==> config.mk <==
export PLATFORM = ihp-sg13g2
export DESIGN_NAME = alu_selftest_seq_flat
export DESIGN_NICKNAME = d
export VERILOG_FILES = /design/src/rtl/alu_pkg.sv /design/src/rtl/alu_selftest_seq_if.sv /design/src/rtl/alu_golden.sv /design/src/rtl/alu_selftest_seq.sv /design/src/flat_wrapper.sv
export SDC_FILE = /design/constraint.sdc
export NUM_CORES = 1
export LEC_CHECK = 0
export BUFFER_PORTS_ARGS = -buffer_cell sg13g2_buf_2
export CELL_PAD_IN_SITES_DETAIL_PLACEMENT = 1
export CELL_PAD_IN_SITES_GLOBAL_PLACEMENT = 1
export CORE_UTILIZATION = 49
export DETAILED_ROUTE_END_ITERATION = 6
export GPL_TIMING_DRIVEN = 0
export PLACE_DENSITY_LB_ADDON = 0.1
export SLEW_MARGIN = 20
export SYNTH_ARGS = -nofsm -noshare
export SYNTH_HDL_FRONTEND = slang
export SYNTH_SLANG_ARGS = --single-unit
==> constraint.sdc <==
create_clock -name clk -period 3.75 [get_ports clk]
set_input_delay 0.75 -clock clk [delete_from_list [all_inputs] [get_ports clk]]
set_output_delay 0.75 -clock clk [all_outputs]
set_load 0.01 [all_outputs]
==> src/rtl/alu_pkg.sv <==
// Shared definitions for the ALU self-test sequencer: op encodings, LFSR
// polynomial, FSM states and the LFSR step used for vector generation.
package alu_pkg;

  typedef enum logic [2:0] {
    ALU_ADD = 3'd0,
    ALU_SUB = 3'd1,
    ALU_AND = 3'd2,
    ALU_OR  = 3'd3,
    ALU_XOR = 3'd4,
    ALU_SLL = 3'd5,
    ALU_SRL = 3'd6,
    ALU_SLT = 3'd7
  } alu_op_e;

  typedef enum logic [1:0] {
    ST_IDLE  = 2'd0,
    ST_CHECK = 2'd1,
    ST_DONE  = 2'd2
  } state_e;

  localparam logic [31:0] LFSR_MASK   = 32'h8020_0003;
  localparam logic [15:0] NO_FAIL_IDX = 16'hFFFF;

  // Right-shifting Galois LFSR: the bit shifted out decides whether the taps are applied.
  function automatic logic [31:0] lfsr_step(input logic [31:0] l);
    logic [31:0] n;
    n = l >> 1;
    if (l[0]) begin
      n = n ^ LFSR_MASK;
    end
    return n;
  endfunction

endpackage

==> src/rtl/alu_selftest_seq_if.sv <==
// ALU operand/result bus; the self-test sequencer is the master, the ALU under test the slave.
interface alu_selftest_seq_if;
  import alu_pkg::*;

  logic [31:0] ALUA;
  logic [31:0] ALUB;
  logic [2:0]  ALUControl;
  logic [31:0] ALURe;
  logic        Zero;
  logic        mark;

  modport master (
    output ALUA,
    output ALUB,
    output ALUControl,
    input  ALURe,
    input  Zero,
    input  mark
  );

  modport slave (
    input  ALUA,
    input  ALUB,
    input  ALUControl,
    output ALURe,
    output Zero,
    output mark
  );

endinterface

==> src/rtl/alu_golden.sv <==
// Combinational reference ALU: result, zero flag and signed-overflow flag
// for the eight single-cycle CPU operations.
module alu_golden
  import alu_pkg::*;
(
  input  logic [31:0] i_a,
  input  logic [31:0] i_b,
  input  logic [2:0]  i_op,
  output logic [31:0] o_res,
  output logic        o_zero,
  output logic        o_ovf
);

  logic [31:0] w_sum;
  logic [31:0] w_diff;

  assign w_sum  = i_a + i_b;
  assign w_diff = i_a - i_b;

  // Overflow only exists for ADD/SUB; every other op reports zero.
  always_comb begin
    o_res = 32'd0;
    o_ovf = 1'b0;
    case (alu_op_e'(i_op))
      ALU_ADD: begin
        o_res = w_sum;
        o_ovf = (i_a[31] == i_b[31]) && (w_sum[31] != i_a[31]);
      end
      ALU_SUB: begin
        o_res = w_diff;
        o_ovf = (i_a[31] != i_b[31]) && (w_diff[31] != i_a[31]);
      end
      ALU_AND: o_res = i_a & i_b;
      ALU_OR:  o_res = i_a | i_b;
      ALU_XOR: o_res = i_a ^ i_b;
      ALU_SLL: o_res = i_a << i_b[4:0];
      ALU_SRL: o_res = i_a >> i_b[4:0];
      ALU_SLT: o_res = {31'd0, ($signed(i_a) < $signed(i_b))};
      default: o_res = 32'd0;
    endcase
    o_zero = (o_res == 32'd0);
  end

endmodule

==> src/rtl/alu_selftest_seq.sv <==
// ALU bring-up sequencer: drives LFSR-generated vectors at one per cycle,
// checks each returned result against alu_golden and reports errors.
module alu_selftest_seq
  import alu_pkg::*;
#(
  parameter int          NUM_VECTORS = 16,
  parameter logic [31:0] SEED        = 32'hACE1_0001,
  parameter int          ERR_W       = 16
) (
  input  logic               clk,
  input  logic               reset,
  input  logic               i_start,
  alu_selftest_seq_if.master alu,
  output logic               o_busy,
  output logic               o_done,
  output logic               o_pass,
  output logic [ERR_W-1:0]   o_err_count,
  output logic [15:0]        o_first_fail_idx
);

  // An all-zero seed would lock the LFSR, so it is replaced by 1.
  localparam logic [31:0]      SEED_EFF = (SEED == 32'd0) ? 32'd1 : SEED;
  localparam logic [15:0]      LAST_IDX = 16'(NUM_VECTORS - 1);
  localparam logic [ERR_W-1:0] ERR_MAX  = '1;

  state_e           r_state;
  state_e           w_nextState;
  logic [31:0]      r_aluA;
  logic [31:0]      r_aluB;
  logic [2:0]       r_aluCtl;
  logic [31:0]      r_lfsr;
  logic [15:0]      r_idx;
  logic [ERR_W-1:0] r_errCount;
  logic [15:0]      r_firstFailIdx;

  logic             w_launch;
  logic             w_advance;
  logic [31:0]      w_srcLfsr;
  logic [31:0]      w_stepB;
  logic [31:0]      w_stepNext;
  logic [15:0]      w_nextIdx;
  logic [31:0]      w_goldRes;
  logic             w_goldZero;
  logic             w_goldOvf;
  logic             w_mismatch;

  alu_golden u_golden (
    .i_a    (r_aluA),
    .i_b    (r_aluB),
    .i_op   (r_aluCtl),
    .o_res  (w_goldRes),
    .o_zero (w_goldZero),
    .o_ovf  (w_goldOvf)
  );

  assign w_mismatch = ({alu.ALURe, alu.Zero, alu.mark} != {w_goldRes, w_goldZero, w_goldOvf});

  // A new run starts from the seed; otherwise generation continues from the held LFSR.
  assign w_srcLfsr  = w_launch ? SEED_EFF : r_lfsr;
  assign w_stepB    = lfsr_step(w_srcLfsr);
  assign w_stepNext = lfsr_step(w_stepB);
  assign w_nextIdx  = r_idx + 16'd1;

  always_comb begin
    w_nextState = r_state;
    w_launch    = 1'b0;
    w_advance   = 1'b0;
    case (r_state)
      ST_IDLE, ST_DONE: begin
        if (i_start) begin
          w_launch    = 1'b1;
          w_nextState = ST_CHECK;
        end
      end
      ST_CHECK: begin
        if (r_idx == LAST_IDX) begin
          w_nextState = ST_DONE;
        end else begin
          w_advance = 1'b1;
        end
      end
      default: w_nextState = ST_IDLE;
    endcase
  end

  always_ff @(posedge clk) begin
    if (reset) begin
      r_state <= ST_IDLE;
    end else begin
      r_state <= w_nextState;
    end
  end

  // Operand registers hold the last vector once the run reaches DONE.
  always_ff @(posedge clk) begin
    if (reset) begin
      r_aluA   <= 32'd0;
      r_aluB   <= 32'd0;
      r_aluCtl <= 3'd0;
      r_lfsr   <= SEED_EFF;
      r_idx    <= 16'd0;
    end else if (w_launch) begin
      r_aluA   <= SEED_EFF;
      r_aluB   <= w_stepB;
      r_aluCtl <= 3'd0;
      r_lfsr   <= w_stepNext;
      r_idx    <= 16'd0;
    end else if (w_advance) begin
      r_aluA   <= r_lfsr;
      r_aluB   <= w_stepB;
      r_aluCtl <= w_nextIdx[2:0];
      r_lfsr   <= w_stepNext;
      r_idx    <= w_nextIdx;
    end
  end

  always_ff @(posedge clk) begin
    if (reset) begin
      r_errCount     <= '0;
      r_firstFailIdx <= NO_FAIL_IDX;
    end else if (w_launch) begin
      r_errCount     <= '0;
      r_firstFailIdx <= NO_FAIL_IDX;
    end else if ((r_state == ST_CHECK) && w_mismatch) begin
      if (r_errCount != ERR_MAX) begin
        r_errCount <= r_errCount + 1'b1;
      end
      if (r_firstFailIdx == NO_FAIL_IDX) begin
        r_firstFailIdx <= r_idx;
      end
    end
  end

  assign alu.ALUA       = r_aluA;
  assign alu.ALUB       = r_aluB;
  assign alu.ALUControl = r_aluCtl;

  assign o_busy           = (r_state == ST_CHECK);
  assign o_done           = (r_state == ST_DONE);
  assign o_pass           = o_done && (r_errCount == '0);
  assign o_err_count      = r_errCount;
  assign o_first_fail_idx = r_firstFailIdx;

endmodule

==> src/flat_wrapper.sv <==
// flat-port wrapper written by rule: the top's interface ports become plain ports
module alu_selftest_seq_flat import alu_pkg::*;
#(
  parameter int          NUM_VECTORS = 16,
  parameter logic [31:0] SEED        = 32'hACE1_0001,
  parameter int          ERR_W       = 16
)
  (clk, reset, i_start, o_busy, o_done, o_pass, o_err_count, o_first_fail_idx, alu_ALUA, alu_ALUB, alu_ALUControl, alu_ALURe, alu_Zero, alu_mark);
  alu_selftest_seq_if alu_i ();
  input  logic clk;
  input  logic reset;
  input  logic i_start;
  output logic o_busy;
  output logic o_done;
  output logic o_pass;
  output logic [ERR_W-1:0] o_err_count;
  output logic [15:0] o_first_fail_idx;
  output wire logic [$bits(alu_i.ALUA)-1:0] alu_ALUA;
  output wire logic [$bits(alu_i.ALUB)-1:0] alu_ALUB;
  output wire logic [$bits(alu_i.ALUControl)-1:0] alu_ALUControl;
  input wire logic [$bits(alu_i.ALURe)-1:0] alu_ALURe;
  input wire logic [$bits(alu_i.Zero)-1:0] alu_Zero;
  input wire logic [$bits(alu_i.mark)-1:0] alu_mark;
  assign alu_ALUA = alu_i.ALUA;
  assign alu_ALUB = alu_i.ALUB;
  assign alu_ALUControl = alu_i.ALUControl;
  assign alu_i.ALURe = alu_ALURe;
  assign alu_i.Zero = alu_Zero;
  assign alu_i.mark = alu_mark;
  alu_selftest_seq #(.NUM_VECTORS(NUM_VECTORS), .SEED(SEED), .ERR_W(ERR_W)) u_core (.clk(clk), .reset(reset), .i_start(i_start), .alu(alu_i), .o_busy(o_busy), .o_done(o_done), .o_pass(o_pass), .o_err_count(o_err_count), .o_first_fail_idx(o_first_fail_idx));
endmodule
==> results.md, run 1 <==
* Result of the run: finished, violations left
* Violations in the final reports: max-fanout violations, negative setup slack
* Class of the worst hold path: reg2reg
* Ratio of cells with drive above 1 in the final layout at 20.5%
* CTS buffer count at 49
* Maximum number of pins on one net before global-route repair at 17
* Count of nets after finishing at 3,231
* Xor-xnor portion of the synthesized cell area at 4.49%
* Category of the worst setup path launch point: flip-flop
* H-tree lvl count at 5
* Required time at the endpoint of the critical path at 4020 ps
* Number of violations reported at the end of detailed-routing iteration 0 at 4,002
* Netlist area before placement at 31,700 um2
* HPWL reported at the end of detailed placement at 118,000 um
* Syn. warnings at 1
* Cell taking the most area after synthesis: sg13g2_dfrbpq_1
* Critical path startpoint: u_core.alu.ALUA[4]$_SDFFE_PP0P_
* Buffer type at the clock tree root: sg13g2_buf_8
* Antenna Diode Count at 0
* Simple-gate portion of the synthesized area at 29.7%
* Min Tclk post-route at 4300 ps
* Total wire length after detailed routing at 165,000 um
* Number of max-cap violations at 0
* Count of fill cells added during filler insertion at 4,566
* Type of the setup path with the least slack: reg2reg
* Std-Cell Core Area at 63,300 um2
* Hold_sp: u_core.r_lfsr[27]$_SDFFE_PP1P_
* Total of flip-flops plus latches after synthesis at 124
* Critical R2R Launch: u_core.alu.ALUA[4]$_SDFFE_PP0P_
* Top fanout value on the critical path at 8
* Yosys cell types at 37
* Post-route ant nets at 0
* Fin area at 40,800 um2
* Overall power after layout at 5.62 mW
* Pins Over Slew Limit at 0
* Final number of setup-violating endpoints at 32
* Die outline area at 83,600 um2
* Clock tree from TritonCTS: built
* Main combinational cell family by area after synthesis: simple AND/OR/NAND/NOR gates
* Setup slack of the worst register-to-register path at -550 ps
* End of the worst register-to-register path: u_core.o_err_count[1]$_SDFFE_PP0P_
* Largest buffer count on any clock path at 3
* Complex-gate fraction of the synthesized area at 19.8%
* Die outline height at 289 um
* Residual DRC at 0
* Crit path capture: u_core.o_err_count[1]$_SDFFE_PP0P_
* Average wire length per cell after detail routing at 51.5 um
* Number of well taps at 0
* Arrival @ worst endpoint at 4580 ps
* Multiplexer share of the synthesized area at 14.8%
* Ratio of routed vias to standard cells at 8.36
* Worst r2r path cells at 26
* Worst setup slack after layout at -551 ps
* Signed area change from the synthesized netlist to the final layout at 28.9%
* Top cells by area, synth: sg13g2_dfrbpq_1 19%, sg13g2_mux2_1 7.6%, sg13g2_mux4_1 7.2%
* Remaining global-route overflow at 0
* Floorplan row count at 66
* Number of hold buffers added after cts at 0
* Number of failing hold endpoints at the final stage at 0
* Unrepaired setup endpoints after global routing: yes
* Peak clock frequency supported by timing at 232 MHz
* Worst VDD drop at 4.01 mV
* Aggregate negative setup slack at -15,300 ps
* Most frequent cell after synthesis: sg13g2_buf_1
* Global-route usage over all layers at 24.0%
* Mean Syn Cell Area at 12.5 um2
* Top cells by count, synth: 255 x sg13g2_buf_1, 248 x sg13g2_nand2_1, 211 x sg13g2_a21oi_1, 189 x sg13g2_nor2_1, 171 x sg13g2_o21ai_1
* Most used flip-flop cell after synthesis: sg13g2_dfrbpq_1
* # clock sinks at 124
* Clock tree skew after final layout at 38.3 ps
* RePlAce Congestion at 0.744
* Die Wd at 289 um
* Vias at 26,700
* Static Leak at 1320 nW
* Via count of the first global-routing pass at 24,200
* Share of the yosys chip area belonging to registers at 19.2%
* Starting density of the core at 50.0%
* Max-fanout violation count at 1
* Top Ports at 139
* I/O Buffers at 137
* Slew at the pin with the worst max-slew slack at 622 ps
* Element type at the critical path end: flip-flop
* Antenna violations before repair at 0
* Post-synthesis instance total at 2,534
* Clock latency of the later-clocked register in the worst-skew pair at 420 ps
* Post-placement cell area at 35,300 um2
* First-pass DRT Iterations at 6
* Relative slew slack at 75.2%
* Clock-pin transition on the worst setup and hold timing paths at 30 ps
* Pwr dens at 138 nW/um2
* First-pass GRT wire length at 218,000 um
* Crit share post-route at 115%
* Share of Yosys cell area claimed by the top area cell type at 19.2%
[registers in the layout, indices dropped and copies added, names as in the netlist]
register / flops
u_core.o_first_fail_idx: 16
u_core.r_idx: 16
u_core.alu.ALUA: 32
u_core.o_err_count: 16
u_core.r_lfsr: 32
u_core.r_state: 2
u_core.alu.ALUB: 10
[layout make-up]
| cell class | count | area (um2) | area share [%] |
|---|---|---|---|
| Clock buffer | 49 | 1500 | 3.69 |
| Buffer | 361 | 3710 | 9.08 |
| Multi-Input combinational cell | 1944 | 22200 | 54.3 |
| Inverter | 79 | 448 | 1.10 |
| Timing Repair Buffer | 511 | 5980 | 14.6 |
| Clock inverter | 4 | 21.8 | 0.0533 |
| Tie cell | 124 | 900 | 2.21 |
| Sequential cell | 124 | 6090 | 14.9 |
[repair_timing]
action | 4_1_cts | 5_1_grt
pin swaps | 98 | 48
endpoints found under the setup margin | 89 | 33
resized for setup | 493 | 41
setup buffers | 126 | 43
[per-layer routing]
metal | wire length [um] | share of wire (%) | vias to the layer above | GRT usage [%]
Metal5 | 7630 | 4.6 | - | 2.24
Metal4 | 33900 | 21 | 675 | 9.85
Metal3 | 61600 | 37 | 3327 | 33.6
Metal1 | - | - | 10300 | -
Metal2 | 61700 | 37 | 12400 | 53.0
[per-stage QoR]
step / hold WS [ps] / setup WS, ps / cells / util, %
5_1_grt: 326 / -651 / 3196 / 64.4
4_1_cts: 306 / 7.45 / 3158 / 63.6
3_3_place_gp: 295 / -632 / 2794 / 53.4
2_1_floorplan: 279 / 744 / 2657 / -
3_5_place_dp: 296 / -2030 / 2999 / 55.7
6_report: 313 / -551 / 3196 / 64.4
[cell usage in the layout (no fill, tap or decap), drive strengths merged]
cell type	n
a21o	47
a21oi	213
a221oi	84
a22oi	89
and2	63
and3	16
and4	15
buf	921
dfrbpq	124
inv	83
mux2	132
mux4	60
nand2	248
nand2b	65
nand3	99
nand3b	15
nand4	58
nor2	191
nor2b	63
nor3	86
nor4	51
o21ai	171
or2	37
or3	28
or4	15
tiehi	124
xnor2	56
xor2	42
[worst min-delay path by stage]
stage	to	slack [ps]	cells past startpoint
floorplan	u_core.r_lfsr[27]$_SDFFE_PP1P_	280	2
detailed placement	u_core.r_lfsr[27]$_SDFFE_PP1P_	300	2
global route	u_core.r_lfsr[27]$_SDFFE_PP1P_	330	2
finish	u_core.r_lfsr[27]$_SDFFE_PP1P_	310	2
global placement	u_core.r_lfsr[27]$_SDFFE_PP1P_	300	2
CTS	u_core.r_lfsr[27]$_SDFFE_PP1P_	310	2
[logic make-up after synthesis]
kind of cell | Yosys count
buf+inv | 465
mux | 192
other cells | 1
compound gates | 604
flops | 124
xor+xnor | 98
simple gates | 1050
[where the power goes]
| part | switching (mW) | internal (mW) |
|---|---|---|
| Clock | 0.617 | 1.27 |
| Sequential | 0.0517 | 1.86 |
| Combinational | 1.05 | 0.770 |
[worst max-delay path: stages, from the launching register on]
cell and delay, ps:
sg13g2_dfrbpq_1 200, sg13g2_buf_4 110, sg13g2_buf_1 120, sg13g2_buf_2 160, sg13g2_buf_1 140, sg13g2_buf_2 170
sg13g2_mux4_1 260, sg13g2_a22oi_1 150, sg13g2_nand4_1 280, sg13g2_nor3_2 180, sg13g2_buf_8 110, sg13g2_nand2_1 80
sg13g2_nor4_2 150, sg13g2_nand3_1 140, sg13g2_nor4_2 210, sg13g2_nand4_1 140, sg13g2_buf_2 130, sg13g2_buf_1 80
sg13g2_nor4_2 130, sg13g2_a221oi_1 110, sg13g2_nor4_2 510, sg13g2_buf_16 210, sg13g2_buf_1 110, sg13g2_buf_8 100
sg13g2_buf_8 80, sg13g2_o21ai_1 70, sg13g2_a21oi_1 70
Note: power is estimated with default switching activity, not from simulation.
==> run 2: changes to the inputs <==
--- a/config.mk
+++ b/config.mk
@@ -12,6 +12,7 @@
 export DETAILED_ROUTE_END_ITERATION = 6
 export GPL_TIMING_DRIVEN = 0
 export PLACE_DENSITY_LB_ADDON = 0.1
+export SETUP_SLACK_MARGIN = 0.15
 export SLEW_MARGIN = 20
 export SYNTH_ARGS = -nofsm -noshare
 export SYNTH_HDL_FRONTEND = slang
==> results.md, run 2 (synthesized netlist as in run 1, its figures left out) <==
* Min Tclk post-route at 4230 ps (-67.8 ps)
* Peak clock frequency supported by timing at 236 MHz (+1.6%)
* Net switching power at 1.77 mW (+3.4%)
* Element type at the critical path end: flip-flop
* Fin area at 41,900 um2 (+2.7%)
* Required time at the endpoint of the critical path at 4020 ps (about the same)
* Number of failing hold endpoints at the final stage at 0 (unchanged)
* Cell repeated most along the worst path: sg13g2_buf_1
* Part of the total power dissipated in the clock network at 33.5% (-0.2 points)
* Starting density of the core at 50.0% (unchanged)
* Hold depth at 2 (unchanged)
* I/O Buffers at 137 (unchanged)
* HPWL reported at the end of detailed placement at 118,000 um (unchanged)
* Result of the run: finished, violations left
* Die outline height at 289 um (unchanged)
* Global-route usage over all layers at 24.0% (+0.056 points)
* CP max stage delay at 410 ps (-100 ps)
* Pwr dens at 137 nW/um2 (-0.78%)
* Worst setup slack after layout at -484 ps (+67.8 ps)
* Violations in the final reports: max-fanout violations, negative setup slack
* Clock tree skew after final layout at 46.2 ps (+7.90 ps)
* Slowest cell on the critical path: sg13g2_nor4_2
* Largest buffer count on any clock path at 3 (unchanged)
* Slew at the pin with the worst max-slew slack at 658 ps (+36.3 ps)
* # clock sinks at 124 (unchanged)
* Arrival @ worst endpoint at 4500 ps (-80 ps)
* Aggregate negative setup slack at -12,650 ps (+2650 ps)
* Via count of the first global-routing pass at 24,100 (-0.46%)
* First-pass GRT wire length at 219,000 um (+0.26%)
* Ratio of cells with drive above 1 in the final layout at 21.2% (+0.68 points)
* H-tree lvl count at 5 (unchanged)
* Vias at 27,600 (+3.4%)
* Worst setup slack after placement at -2030 ps (unchanged)
* Static Leak at 1270 nW (-3.8%)
* Commonest non-fill, non-tap cells in the layout: 363 x sg13g2_buf_1, 287 x sg13g2_buf_2, 239 x sg13g2_nand2_1, 198 x sg13g2_a21oi_1, 183 x sg13g2_nor2_1
* Top Ports at 139 (unchanged)
* Signed area change from the synthesized netlist to the final layout at 32.4%
* Clock tree from TritonCTS: built
* Crit share post-route at 113% (-1.8 points)
* Count of nets after finishing at 3,260 (+0.90%)
* Die outline area at 83,600 um2 (unchanged)
* Top fanout value on the critical path at 8 (unchanged)
* Class of the worst hold path: reg2reg
* Relative slew slack at 73.8% (-1.4 points)
* Number of hold buffers added after cts at 0 (unchanged)
* Antenna violations before repair at 0 (unchanged)
* DR WL Metal4 at 38,000 um (+12%)
* Wire length on Metal3 at 62,700 um (+1.9%)
* Number of max-cap violations at 0 (unchanged)
* Metal2 routed wirelength after detailed routing at 63,200 um (+2.6%)
* Std-Cell Core Area at 63,300 um2 (unchanged)
* Pins Over Slew Limit at 0 (unchanged)
* Total wire length after detailed routing at 172,000 um (+4.5%)
* Clock-pin transition on the worst setup and hold timing paths at 30 ps (about the same)
* Clock latency of the later-clocked register in the worst-skew pair at 420 ps (about the same)
* Topmost layer with routed signal wires: Metal5
* Number of violations reported at the end of detailed-routing iteration 0 at 4,601 (+15%)
* Floorplan row count at 66 (unchanged)
* First-pass DRT Iterations at 6 (unchanged)
* Most common cell after layout, fill and taps aside: sg13g2_buf_1
* Type of the setup path with the least slack: reg2reg
* Unrepaired setup endpoints after global routing: yes
* Switch share at 31.0% (+0.43 points)
* Power Internal at 3.95 mW (+1.3%)
* Number of well taps at 0 (unchanged)
* Buffer type at the clock tree root: sg13g2_buf_8
* Ratio of routed vias to standard cells at 8.57 (+2.5%)
* RePlAce Congestion at 0.744 (unchanged)
* Overall power after layout at 5.72 mW (+1.9%)
* Residual DRC at 0 (unchanged)
* Category of the worst setup path launch point: flip-flop
* Worst VDD drop at 3.52 mV (-12%)
* Remaining global-route overflow at 0 (unchanged)
* Worst r2r path cells at 27 (+3.8%)
* Max-fanout violation count at 1 (unchanged)
* Worst hold margin at 325 ps (+12.1 ps)
* Antenna Diode Count at 0 (unchanged)
* Post-route ant nets at 0 (unchanged)
* Final number of setup-violating endpoints at 32 (unchanged)
* Maximum number of pins on one net before global-route repair at 17 (unchanged)
* CTS buffer count at 49 (unchanged)
* Post-placement cell area at 35,300 um2 (unchanged)
* Combinational group share of total power at 33.3% (+1.0 points)
* Sequential group share of total power at 33.2% (-0.8 points)
* Average wire length per cell after detail routing at 53.4 um (+3.6%)
* Die Wd at 289 um (unchanged)
==> run 2: cell count changes in the layout (fill, tap and decap cells not counted), sizes merged <==
cell / before / now
buf: 921 / 950
==> run 2: final cells by class <==
class	count	area (um2)
flip-flops and latches	124	6090
tie cells	124	900
clock buffers	49	1500
inverters	79	457
clock inverters	4	21.8
multi-input cells	1944	22200
repair buffers	515	6400
fillers	4492	21400
plain buffers	386	4360
==> run 2: worst max-delay path, delay by kind of cell (launching register included) <==
| kind | cells | cell delay [ps] |
|---|---|---|
| DFF | 1 | 220 |
| xor gates and xnor gates | 1 | 100 |
| buffers and inverters | 12 | 1650 |
| and+or+nand+nor | 11 | 1790 |
| AOI/OAI and AO/OA | 3 | 340 |
==> run 2: worst paths after layout <==
path	from	end	slack, ps
setup / recovery	u_core.r_idx[1]$_SDFFE_PP0P_	u_core.o_err_count[0]$_SDFFE_PP0P_	-480
hold / removal	u_core.o_first_fail_idx[10]$_SDFFE_PP1P_	u_core.o_first_fail_idx[10]$_SDFFE_PP1P_	320
setup reg to reg	u_core.r_idx[1]$_SDFFE_PP0P_	u_core.o_err_count[0]$_SDFFE_PP0P_	-480
hold reg to reg	u_core.o_first_fail_idx[10]$_SDFFE_PP1P_	u_core.o_first_fail_idx[10]$_SDFFE_PP1P_	320
==> run 2: per-layer routing <==
metal   vias up  GRT usage, %
Metal1    10300             -
Metal2    12700          54.0
Metal3     3781          34.1
Metal4      811          9.53
Metal5        -          1.44
==> run 2: what timing repair did <==
| item | 4_1_cts | 5_1_grt |
|---|---|---|
| setup buffers | 107 | 66 |
| setup endpoints to repair | 113 | 33 |
| resized for setup | 506 | 125 |
| pin swaps | 108 | 59 |
==> run 2: metrics by stage <==
stage / std cells / utilization (%)
floorplan: 2657 / -
global placement: 2794 / 53.4
detailed placement: 2999 / 55.7
CTS: 3159 / 64.0
global route: 3225 / 66.2
finish: 3225 / 66.2
==> run 2: power by group through the flow <==
stage / combinational, mW / clock [mW] / sequential [mW]
2_1_floorplan: 0.893 / 0 / 1.90
5_1_grt: 1.94 / 1.99 / 1.90
4_1_cts: 1.68 / 1.84 / 1.89
6_report: 1.91 / 1.92 / 1.90
3_5_place_dp: 1.42 / 0 / 1.91
3_3_place_gp: 1.31 / 0 / 1.90
==> run 3: changes to the inputs <==
--- a/config.mk
+++ b/config.mk
@@ -8,6 +8,7 @@
 export BUFFER_PORTS_ARGS = -buffer_cell sg13g2_buf_2
 export CELL_PAD_IN_SITES_DETAIL_PLACEMENT = 1
 export CELL_PAD_IN_SITES_GLOBAL_PLACEMENT = 1
+export CORE_MARGIN = 20
 export CORE_UTILIZATION = 49
 export DETAILED_ROUTE_END_ITERATION = 6
 export GPL_TIMING_DRIVEN = 0
==> results.md, run 3 (synthesized netlist as in run 1, its figures left out) <==
* Net switching power at 1.77 mW (about the same)
* Clock latency of the later-clocked register in the worst-skew pair at 430 ps (about the same)
* Final number of setup-violating endpoints at 32 (unchanged)
* Number of max-cap violations at 0 (unchanged)
* Part of the total power dissipated in the clock network at 33.8% (+0.3 points)
* Element type at the critical path end: flip-flop
* Worst VDD drop at 5.26 mV (+50%)
* Overall power after layout at 5.69 mW (-0.68%)
* Top Ports at 139 (unchanged)
* Relative slew slack at 76.6% (+2.9 points)
* Metal4 demand-to-capacity share in global routing at 9.99% (+0.46 points)
* Total wire length after detailed routing at 171,000 um (-0.89%)
* Post-Route Utilization at 64.9% (-1.3 points)
* # clock sinks at 124 (unchanged)
* Result of the run: finished, violations left
* Pwr dens at 138 nW/um2 (+1.3%)
* Clock-pin transition on the worst setup and hold timing paths at 30 ps (about the same)
* Residual DRC at 0 (unchanged)
* Combinational group share of total power at 32.8% (-0.5 points)
* Die outline height at 294 um (+1.7%)
* Peak clock frequency supported by timing at 232 MHz (-1.9%)
* Routing usage on Metal3 at 33.4% (-0.75 points)
* Most common cell after layout, fill and taps aside: sg13g2_buf_1
* DR WL Metal4 at 37,500 um (-1.3%)
* Count of fill cells added during filler insertion at 4,490 (-0.045%)
* Category of the worst setup path launch point: flip-flop
* Switch share at 31.1% (+0.18 points)
* Clock tree from TritonCTS: built
* Power Internal at 3.91 mW (-0.94%)
* Type of the setup path with the least slack: reg2reg
* CTS buffer count at 49 (unchanged)
* Sequential group share of total power at 33.4% (+0.2 points)
* Unrepaired setup endpoints after global routing: yes
* Arrival @ worst endpoint at 4580 ps (+80 ps)
* Maximum number of pins on one net before global-route repair at 17 (unchanged)
* Count of nets after finishing at 3,228 (-0.98%)
* Crit path capture: u_core.o_err_count[4]$_SDFFE_PP0P_
* Worst setup slack after layout at -566 ps (-82.9 ps)
* End of the worst register-to-register path: u_core.o_err_count[4]$_SDFFE_PP0P_
* Ratio of routed vias to standard cells at 8.50 (-0.73%)
* Area occupied by registers at 6090 um2 (unchanged)
* Largest buffer count on any clock path at 3 (unchanged)
* Floorplan row count at 66 (unchanged)
* Pins Over Slew Limit at 0 (unchanged)
* Die outline area at 86,600 um2 (+3.5%)
* Number of failing hold endpoints at the final stage at 0 (unchanged)
* Slowest cell on the critical path: sg13g2_nor4_2
* Crit share post-route at 115% (+2.2 points)
* Max-fanout violation count at 1 (unchanged)
* Commonest non-fill, non-tap cells in the layout: 345 x sg13g2_buf_1, 294 x sg13g2_buf_2, 241 x sg13g2_nand2_1, 197 x sg13g2_a21oi_1, 186 x sg13g2_nor2_1
* First-pass DRT Iterations at 5 (-1)
* Via count of the first global-routing pass at 24,300 (+0.58%)
* RePlAce Congestion at 0.753 (+1.3%)
* Class of the worst hold path: reg2reg
* Min Tclk post-route at 4320 ps (+82.9 ps)
* Metal2 usage at 52.4% (-1.6 points)
* Die Wd at 294 um (+1.7%)
* Antenna violations before repair at 0 (unchanged)
* H-tree lvl count at 5 (unchanged)
* Average wire length per cell after detail routing at 53.4 um (+0.10%)
* Antenna Diode Count at 0 (unchanged)
* Worst setup slack after placement at -2120 ps (-88.2 ps)
* Global-route usage over all layers at 23.7% (-0.37 points)
* Critical path startpoint: u_core.alu.ALUB[1]$_SDFFE_PP0P_
* Setup slack of the worst register-to-register path at -570 ps (-80 ps)
* I/O Buffers at 137 (unchanged)
* Required time at the endpoint of the critical path at 4020 ps (about the same)
* Critical R2R Launch: u_core.alu.ALUB[1]$_SDFFE_PP0P_
* Routing layer with the top usage in global route: Metal2
* Clock tree skew after final layout at 54.9 ps (+8.67 ps)
* Buffer type at the clock tree root: sg13g2_buf_8
* Starting density of the core at 50.0% (unchanged)
* Signed area change from the synthesized netlist to the final layout at 29.9%
* Remaining global-route overflow at 0 (unchanged)
* Violations in the final reports: max-fanout violations, negative setup slack
* Number of violations reported at the end of detailed-routing iteration 0 at 3,945 (-14%)
* First-pass GRT wire length at 220,000 um (+0.44%)
* Ratio of cells with drive above 1 in the final layout at 20.8% (-0.41 points)
* HPWL reported at the end of detailed placement at 118,000 um (+0.59%)
* Vias at 27,200 (-1.7%)
* Static Leak at 1320 nW (+3.7%)
* Metal2 routed wirelength after detailed routing at 62,700 um (-0.88%)
* Area of the multi-input gates at 22,100 um2 (-0.21%)
* Worst r2r path cells at 32 (+19%)
* Wire length on Metal3 at 62,400 um (-0.54%)
* Top fanout value on the critical path at 8 (unchanged)
* Slew at the pin with the worst max-slew slack at 586 ps (-71.7 ps)
* Post-route ant nets at 0 (unchanged)
* CP max stage delay at 410 ps (about the same)
* Std-Cell Core Area at 63,300 um2 (unchanged)
* Cell repeated most along the worst path: sg13g2_buf_8
* Number of well taps at 0 (unchanged)
-- run 3: power groups by stage --
| stage | registers [mW] | clock network, mW | logic (mW) |
|---|---|---|---|
| 4_1_cts | 1.89 | 1.84 | 1.67 |
| 5_1_grt | 1.90 | 2.01 | 1.90 |
| 6_report | 1.90 | 1.92 | 1.87 |
| 3_3_place_gp | 1.90 | 0 | 1.31 |
| 3_5_place_dp | 1.90 | 0 | 1.43 |
| 2_1_floorplan | 1.90 | 0 | 0.893 |
-- run 3: per-layer routing --
metal	vias up	part of all wire [%]
Metal1	10300	-
Metal2	12500	37
Metal3	3610	37
Metal4	739	22
Metal5	-	4.7
-- run 3: worst min path at each step --
stage | from | endpoint | slack, ps | cells after the start
after floorplan | u_core.r_lfsr[27]$_SDFFE_PP1P_ | u_core.r_lfsr[27]$_SDFFE_PP1P_ | 280 | 2
after global placement | u_core.r_lfsr[27]$_SDFFE_PP1P_ | u_core.r_lfsr[27]$_SDFFE_PP1P_ | 300 | 2
after detailed placement | u_core.r_lfsr[27]$_SDFFE_PP1P_ | u_core.r_lfsr[27]$_SDFFE_PP1P_ | 300 | 2
after CTS | u_core.r_lfsr[27]$_SDFFE_PP1P_ | u_core.r_lfsr[27]$_SDFFE_PP1P_ | 310 | 2
after global routing | u_core.r_lfsr[27]$_SDFFE_PP1P_ | u_core.r_lfsr[27]$_SDFFE_PP1P_ | 340 | 2
final | u_core.o_first_fail_idx[12]$_SDFFE_PP1P_ | u_core.o_first_fail_idx[12]$_SDFFE_PP1P_ | 320 | 2
-- run 3: repair_timing --
item | CTS | global route
endpoints found under the setup margin | 113 | 34
gates cloned | 0 | 0
setup buffers | 109 | 32
hold endpoints to repair | 0 | 0
hold buffers | 0 | 0
pin swaps | 103 | 44
resized for setup | 518 | 53
-- run 3: layout make-up --
cell class	instances	area share (%)
multi-input cells	1944	53.9
flip-flops and latches	124	14.8
repair buffers	483	14.2
plain buffers	386	10.1
clock buffers	49	3.66
tie cells	124	2.19
inverters	79	1.08
clock inverters	4	0.0529
-- run 3: critical path, delay by kind of cell, from the launching register on --
kind | cells | cell delay [ps]
buffers and inverters | 18 | 1740
multiplexers | 1 | 170
AND/OR/NAND/NOR | 9 | 1640
flip-flops | 1 | 200
AO/OA/AOI/OAI | 4 | 390
-- run 3: metrics by stage --
step	hold WS, ps	TNS, ps	instances	instance area, um2
after floorplan	279	0	2657	32600
after global placement	296	-18290	2794	33800
after detailed placement	299	-71160	2999	35300
after CTS	308	0	3161	40600
after global routing	335	-16840	3193	41100
final	319	-14480	3193	41100
